==> config.mk <==
export PLATFORM = asap7
export DESIGN_NAME = alu_shared_multiplier_flat
export DESIGN_NICKNAME = d
export VERILOG_FILES = /design/src/rtl/alu_pkg.sv /design/src/rtl/alu_shared_multiplier_if.sv /design/src/rtl/alu_shared_multiplier.sv /design/src/flat_wrapper.sv
export SDC_FILE = /design/constraint.sdc
export NUM_CORES = 1
export LEC_CHECK = 0
export BUFFER_PORTS_ARGS = -buffer_cell BUFx3_ASAP7_75t_R
export CAP_MARGIN = 20
export CORE_MARGIN = 1
export CORE_UTILIZATION = 55
export CORNER = BC
export CTS_CLUSTER_SIZE = 40
export DETAILED_ROUTE_END_ITERATION = 8
export MAX_ROUTING_LAYER = M5
export PLACE_DENSITY = 0.82
export SKIP_CTS_REPAIR_TIMING = 1
export SLEW_MARGIN = 30
export SYNTH_ARGS = -nofsm -noshare
export SYNTH_HDL_FRONTEND = slang
export SYNTH_SLANG_ARGS = --single-unit
export TNS_END_PERCENT = 30
==> constraint.sdc <==
# times in ps, capacitances in fF
create_clock -name clk -period 585 [get_ports clk]
set_clock_uncertainty 10 [all_clocks]
set_input_delay 29.25 -clock clk [delete_from_list [all_inputs] [get_ports clk]]
set_output_delay 29.25 -clock clk [all_outputs]
set_load 2 [all_outputs]
==> src/rtl/alu_pkg.sv <==
// Purpose : shared ALU op codes and the multiplier state encoding.
// Latency : n/a (types and constants only).
// Backpressure: n/a.
package alu_pkg;

  // Multiplier sequencer states (2-bit encoding).
  typedef enum logic [1:0] {
    IDLE = 2'd0,
    RUN  = 2'd1,
    DONE = 2'd2
  } mul_state_t;

  // ALU op codes shared by the cpu, divider and multiplier.
  localparam logic [3:0] ALU_OP_ADD = 4'd0;
  localparam logic [3:0] ALU_OP_SUB = 4'd1;

endpackage

==> src/rtl/alu_shared_multiplier_if.sv <==
// Purpose : start/done execution-unit handshake plus the shared ALU operand/sum path.
// Latency : n/a (wires only).
// Backpressure: none; the requester must not rely on start being seen unless busy is low.
// Signals : start/op_a/op_b (request), alu_req/a_out/b_out/alu_result (shared ALU),
//           busy/done/result (status and product).
interface alu_shared_multiplier_if #(
  parameter int WIDTH = 16
);
  logic             start;
  logic [WIDTH-1:0] op_a;
  logic [WIDTH-1:0] op_b;
  logic [WIDTH-1:0] alu_result;
  logic             alu_req;
  logic [WIDTH-1:0] a_out;
  logic [WIDTH-1:0] b_out;
  logic             busy;
  logic             done;
  logic [WIDTH-1:0] result;

  // CPU side: issues the request and returns the ALU sum.
  modport master (
    output start, op_a, op_b, alu_result,
    input  alu_req, a_out, b_out, busy, done, result
  );

  // Multiplier side.
  modport slave (
    input  start, op_a, op_b, alu_result,
    output alu_req, a_out, b_out, busy, done, result
  );
endinterface

==> src/rtl/alu_shared_multiplier.sv <==
// Purpose : 16-iteration shift-add unsigned multiplier borrowing the CPU's ALU adder.
// Latency : start edge N -> done in the cycle after edge N+WIDTH (MUL_EARLY_EXIT_EN
//           shortens this to msb-index(op_b)+1 RUN cycles, 0 when op_b is 0).
// Backpressure: none; start is honoured only in IDLE and ignored while busy.
// Ports   : clk, rst_n (async active-low); mul (slave modport): start/op_a/op_b in,
//           alu_req/a_out/b_out out to the ALU mux, alu_result in, busy/done/result out.
// Config  : `define MUL_EARLY_EXIT_EN to finish as soon as the remaining multiplier is 0.
module alu_shared_multiplier
  import alu_pkg::*;
#(
  parameter int WIDTH = 16,
  parameter int CNT_W = $clog2(WIDTH) + 1
) (
  input  logic                   clk,
  input  logic                   rst_n,
  alu_shared_multiplier_if.slave mul
);

  mul_state_t       state;
  logic [WIDTH-1:0] acc;
  logic [WIDTH-1:0] mcand;
  logic [WIDTH-1:0] mplier;
  logic [CNT_W-1:0] count;
  logic [WIDTH-1:0] result_q;

  logic [WIDTH-1:0] acc_next;
  logic [WIDTH-1:0] mplier_next;
  logic             last_iter;

  // The ALU computes acc + mcand; keep it only when the current multiplier bit is set.
  always_comb begin
    acc_next    = mplier[0] ? mul.alu_result : acc;
    mplier_next = mplier >> 1;
`ifdef MUL_EARLY_EXIT_EN
    // No set bits left means every remaining iteration would add nothing.
    last_iter   = (count == CNT_W'(WIDTH - 1)) || (mplier_next == '0);
`else
    last_iter   = (count == CNT_W'(WIDTH - 1));
`endif
  end

  always_ff @(posedge clk or negedge rst_n) begin
    if (!rst_n) begin
      state    <= IDLE;
      acc      <= '0;
      mcand    <= '0;
      mplier   <= '0;
      count    <= '0;
      result_q <= '0;
    end else begin
      case (state)
        IDLE: begin
          if (mul.start) begin
            acc    <= '0;
            mcand  <= mul.op_a;
            mplier <= mul.op_b;
            count  <= '0;
`ifdef MUL_EARLY_EXIT_EN
            if (mul.op_b == '0) begin
              result_q <= '0;
              state    <= DONE;
            end else begin
              state    <= RUN;
            end
`else
            state  <= RUN;
`endif
          end
        end
        RUN: begin
          acc    <= acc_next;
          mcand  <= mcand << 1;
          mplier <= mplier_next;
          count  <= count + CNT_W'(1);
          if (last_iter) begin
            result_q <= acc_next;
            state    <= DONE;
          end
        end
        DONE:    state <= IDLE;
        default: state <= IDLE;
      endcase
    end
  end

  // Operands are forced to zero outside RUN so the CPU mux sees a quiet bus.
  always_comb begin
    mul.alu_req = (state == RUN);
    mul.a_out   = (state == RUN) ? acc   : '0;
    mul.b_out   = (state == RUN) ? mcand : '0;
    mul.busy    = (state == RUN) || (state == DONE);
    mul.done    = (state == DONE);
    mul.result  = result_q;
  end

endmodule

==> src/flat_wrapper.sv <==
// flat-port wrapper written by rule: the top's interface ports become plain ports
module alu_shared_multiplier_flat import alu_pkg::*;
#(
  parameter int WIDTH = 16,
  parameter int CNT_W = $clog2(WIDTH) + 1
)
  (clk, rst_n, mul_start, mul_op_a, mul_op_b, mul_alu_result, mul_alu_req, mul_a_out, mul_b_out, mul_busy, mul_done, mul_result);
  alu_shared_multiplier_if #(.WIDTH(WIDTH)) mul_i ();
  input  logic clk;
  input  logic rst_n;
  input wire logic [$bits(mul_i.start)-1:0] mul_start;
  input wire logic [$bits(mul_i.op_a)-1:0] mul_op_a;
  input wire logic [$bits(mul_i.op_b)-1:0] mul_op_b;
  input wire logic [$bits(mul_i.alu_result)-1:0] mul_alu_result;
  output wire logic [$bits(mul_i.alu_req)-1:0] mul_alu_req;
  output wire logic [$bits(mul_i.a_out)-1:0] mul_a_out;
  output wire logic [$bits(mul_i.b_out)-1:0] mul_b_out;
  output wire logic [$bits(mul_i.busy)-1:0] mul_busy;
  output wire logic [$bits(mul_i.done)-1:0] mul_done;
  output wire logic [$bits(mul_i.result)-1:0] mul_result;
  assign mul_i.start = mul_start;
  assign mul_i.op_a = mul_op_a;
  assign mul_i.op_b = mul_op_b;
  assign mul_i.alu_result = mul_alu_result;
  assign mul_alu_req = mul_i.alu_req;
  assign mul_a_out = mul_i.a_out;
  assign mul_b_out = mul_i.b_out;
  assign mul_busy = mul_i.busy;
  assign mul_done = mul_i.done;
  assign mul_result = mul_i.result;
  alu_shared_multiplier #(.WIDTH(WIDTH), .CNT_W(CNT_W)) u_core (.clk(clk), .rst_n(rst_n), .mul(mul_i));
endmodule
## Word-level counts from Yosys, hierarchy flattened

Index checks and enable logic that the tools add are counted.

| cells by class | value |
|---|---|
| add/subtract/negate cells | 1 |
| $mul | 0 |
| divide/modulo/power cells | 0 |
| $lt $le $gt $ge | 0 |
| eq/ne operators | 5 |
| shift operators | 0 |
| mux-type cells | 14 |
| bitwise operators | 0 |
| reductions and logical operators | 6 |

Operator list:

| kind | count |
|---|---|
| $mux 16 | 6 |
| $pmux 16 s2 | 3 |
| $pmux 5 s2 | 1 |
| $reduce_and 2->1 | 3 |
| $add 5x1->5 const B | 1 |
| $eq 5x4->1 const B | 1 |
| $mux 5 | 1 |
| $mux 2 | 2 |
| $pmux 2 s2 | 1 |
| $eq 2x1->1 const B | 1 |
| $eq 2x2->1 const B | 1 |
| $logic_not 2->1 | 1 |
| $ne 2x1->1 const B | 1 |
| $ne 2x2->1 const B | 1 |
| $reduce_bool 2->1 | 1 |
| $logic_or 1x1->1 | 1 |

| word-level totals | value |
|---|---|
| register bits | 71 |
| bits in latches | 0 |
| bits in writable memories | 0 |
| bits in read-only memories | 0 |
| input bits | 51 |
| output and inout bits | 51 |
| word-level logic and storage cells | 32 |
| memories kept | 0 |

## Depth between registers and ports, before layout

| depth | value |
|---|---|
| depth after elaboration | 3 |
| gate-level depth with buffers | 7 |
| gate-level depth less buffers | 5 |

## Worst setup path before layout

No wires, ideal clock.

| timing path | value |
|---|---|
| kind | register to output |
| from | register u_core.state[0] |
| to | output port mul_b_out[10] |
| arrival time | 166.9 ps |
| required time | 545.8 ps |
| setup slack | 378.9 ps |
| stages on the path, launching flop included | 8 |
| buffers on the path | 4 |
| path through | DFFASRHQNx1 BUFx3 INVx3 NAND2x2 BUFx2 BUFx3 BUFx3 NOR2x1 |

| between the ends | value |
|---|---|
| cells in the longest elaborated chain, start to end | 2 |

RTL lines:

| what | RTL line | source |
|---|---|---|
| start, declared | alu_shared_multiplier.sv:19 | `mul_state_t state;` |
| start signal, assigned | alu_shared_multiplier.sv:44 | `state <= IDLE;` |
| start signal, assigned | alu_shared_multiplier.sv:66 | `state <= RUN;` |
| start signal, assigned | alu_shared_multiplier.sv:77 | `state <= DONE;` |
| $eq 2x1->1 | alu_shared_multiplier.sv:90 | `mul.b_out = (state == RUN) ? mcand : '0;` |
| $mux 16 | alu_shared_multiplier.sv:90 |  |
| end, declared | flat_wrapper.sv:17 | `output wire logic [$bits(mul_i.b_out)-1:0] mul_b_out;` |

Every way passes these cells.

## Worst setup path in the final report

| timing path | value |
|---|---|
| from | register u_core.state[1] |
| to | output port mul_alu_req |

| between the ends | value |
|---|---|
| cells in the longest elaborated chain, start to end | 1 |

RTL lines:

| what | RTL line | source |
|---|---|---|
| $eq 2x1->1 | alu_shared_multiplier.sv:88 | `mul.alu_req = (state == RUN);` |
| end, declared | flat_wrapper.sv:15 | `output wire logic [$bits(mul_i.alu_req)-1:0] mul_alu_req;` |

Every way passes these cells.

==> qor.csv <==
stage,metric,value,unit
status,status,finished clean,
sta,post-route-min-period,396.1,ps
finish,num-nets-final,644,
finish,post-route-cell-area,72.74,µm²
placement,port_buffers,101,
placement,dpl_worst_slack,267.8,ps
sta,clock.fmax,2.524,GHz
sta,setup_ws,188.9,ps
placement,dp_hpwl,746.3,µm
global_routing,grt_pass1_vias,3724,
setup_path,crit_path_end_kind,output port,
finish,stdcell_count,667,
finish,area_delta_synth_final,32.83,%
power_and_ir_drop,p_per_area,15680,mW/mm²
power_and_ir_drop,ir_drop,0.005605,V
sta,fin_hold_ws,1.821,ps
logic_synthesis,ys_seq_area_frac,0.4915,
setup_path,crit_arrival,357,ps
detailed_routing,totalWireLength,1.153,mm
detailed_routing,firstDrtPassIters,4,
die,design.core.area,96.58,µm²
detailed_routing,via_per_inst,6.451,
sta,grt_setup_unrepaired,no,
die,start_util,0.5670,
die,row_count,36,
cts,htreeDepth,3,
power_and_ir_drop,leakage,36.60,nW
cts,clockBufferDepth,2,
sta,period_share,0.6772,
logic_synthesis,synthDistinctLibCells,28,
detailed_routing,drc_errors,0,
power_and_ir_drop,total_power,1.140,mW
run,max-cap-violations,0,
cts,insertion_delay,45,ps
logic_synthesis,ys_seq_elements,71,
placement,place_congestion,0.5884,
global_routing,grt.overflow.total,0,
cts,cts_tree,done,
die,die_y,11.98,µm
finish,final_common_cell,BUFx3,
logic_synthesis,ys.flop_type,DFFASRHQNx1,
logic_synthesis,ys_async_sr_fraction,1.000,
logic_synthesis,synth_area,54.76,µm²
sta,maxSlewHeadroom,0.3248,
sta,hold_viol,0,
setup_path,crit_type,flop to output port,
logic_synthesis,postSynthCellCount,372,
finish,n_antenna_cell,0,
sta,drv_slew,0,
sta,setup_viol,0,
global_routing,grt_first_pass_wirelength,1.749,mm
die,pin_count,102,
die,dieArea,143.5,µm²
setup_path,path_max_fanout,50,
cts,cts.sinks,71,
detailed_routing,wl_per_cell,1.729,µm
placement,place_inst,588,
cts,path_clk_slew,24,ps
global_routing,grt.total_usage,0.1180,
global_routing,grt_max_degree,72,
logic_synthesis,yosys_warnings,1,
cts,cts_made_buffers,9,
setup_path,startpoint_type,flop,
logic_synthesis,syn_area_per_cell,0.1472,µm²
detailed_routing,initialDrtViolationCount,111,
sta,tightest_slew,216.1,ps
finish,drive_gt1_frac,0.4252,
cts,clockRootBuffer,BUFx2,
min_path,hold_path_class,primary input to flop,
sta,finalSetupTns,0,ps
finish,layout_common_cells,"BUFx3, BUFx2, DFFASRHQNx1, TIEHIx1, NAND2x1",
placement,placed_cell_area,66.35,µm²
setup_path,worstPathRequired,546,ps
finish,fin_util,0.7532,
detailed_routing,final_antenna_net_count,0,
detailed_routing,vias,4303,
die,die_x,11.98,µm
cell usage after synthesis (17+ instances only):
cell type / count / area share
OR2x2: 17 / 0.027
NOR2x1: 19 / 0.030
DFFASRHQNx1: 71 / 0.49
INVx1: 37 / 0.030
OA21x2: 18 / 0.034
BUFx2: 21 / 0.028
AND3x1: 17 / 0.027
AO21x1: 21 / 0.034
NAND2x1: 47 / 0.075
OA211x2: 30 / 0.064
AO22x1: 18 / 0.043
AOI21x1: 31 / 0.066
registers in the layout, indices dropped and copies added, names as in the netlist:
signal	flops
u_core.count	5
u_core.mplier	16
u_core.mcand	16
u_core.state	2
u_core.mul.result	16
u_core.acc	16
final cells by class:
type	count	area (µm²)
fill	502	23.84
multi-input combinational	232	23.47
clock buffer	13	1.371
inverter	40	1.837
tie	71	3.106
timing repair buffer	168	13.94
sequential	71	26.91
tap	72	2.100
layer usage:
layer	track usage	wire [µm]
M2	0.2111	393
M3	0.1715	579
M4	0.02607	117
M5	0.03956	63
M6	-	0
M7	-	0
report_power, final:
group | switching [mW] | internal [mW]
Clock | 0.0600 | 0.0532
Sequential | 0.0812 | 0.318
Combinational | 0.302 | 0.326
Total | 0.443 | 0.697
path summary, 6_finish.rpt:
path,from,to,slack [ps],cells past startpoint
worst max-delay path,u_core.state[1],mul_alu_req,189,4
worst min-delay path,mul_op_b[11],u_core.mplier[11],2,4
worst max register to register,u_core.state[1],u_core.count[1],260,5
worst min register to register,u_core.mplier[7],u_core.mplier[6],27,1
max in group asynchronous,rst_n,u_core.mul.result[0],514,2
min in group asynchronous,rst_n,u_core.mplier[4],2,2
logic make-up after synthesis:
logic type | after synthesis | synth area share
AO/OA/AOI/OAI | 123 | 0.2529
buffers and inverters | 68 | 0.07907
flip-flops | 71 | 0.4915
other | 1 | 0.0007987
AND/OR/NAND/NOR | 109 | 0.1757
worst max-delay path, cell delays in order (launching register included):
cell and delay, ps:
DFFASRHQNx1 92, NAND2x2 79, INVx2 17, BUFx3 43, BUFx3 30
(Power assumes the default switching activity.)
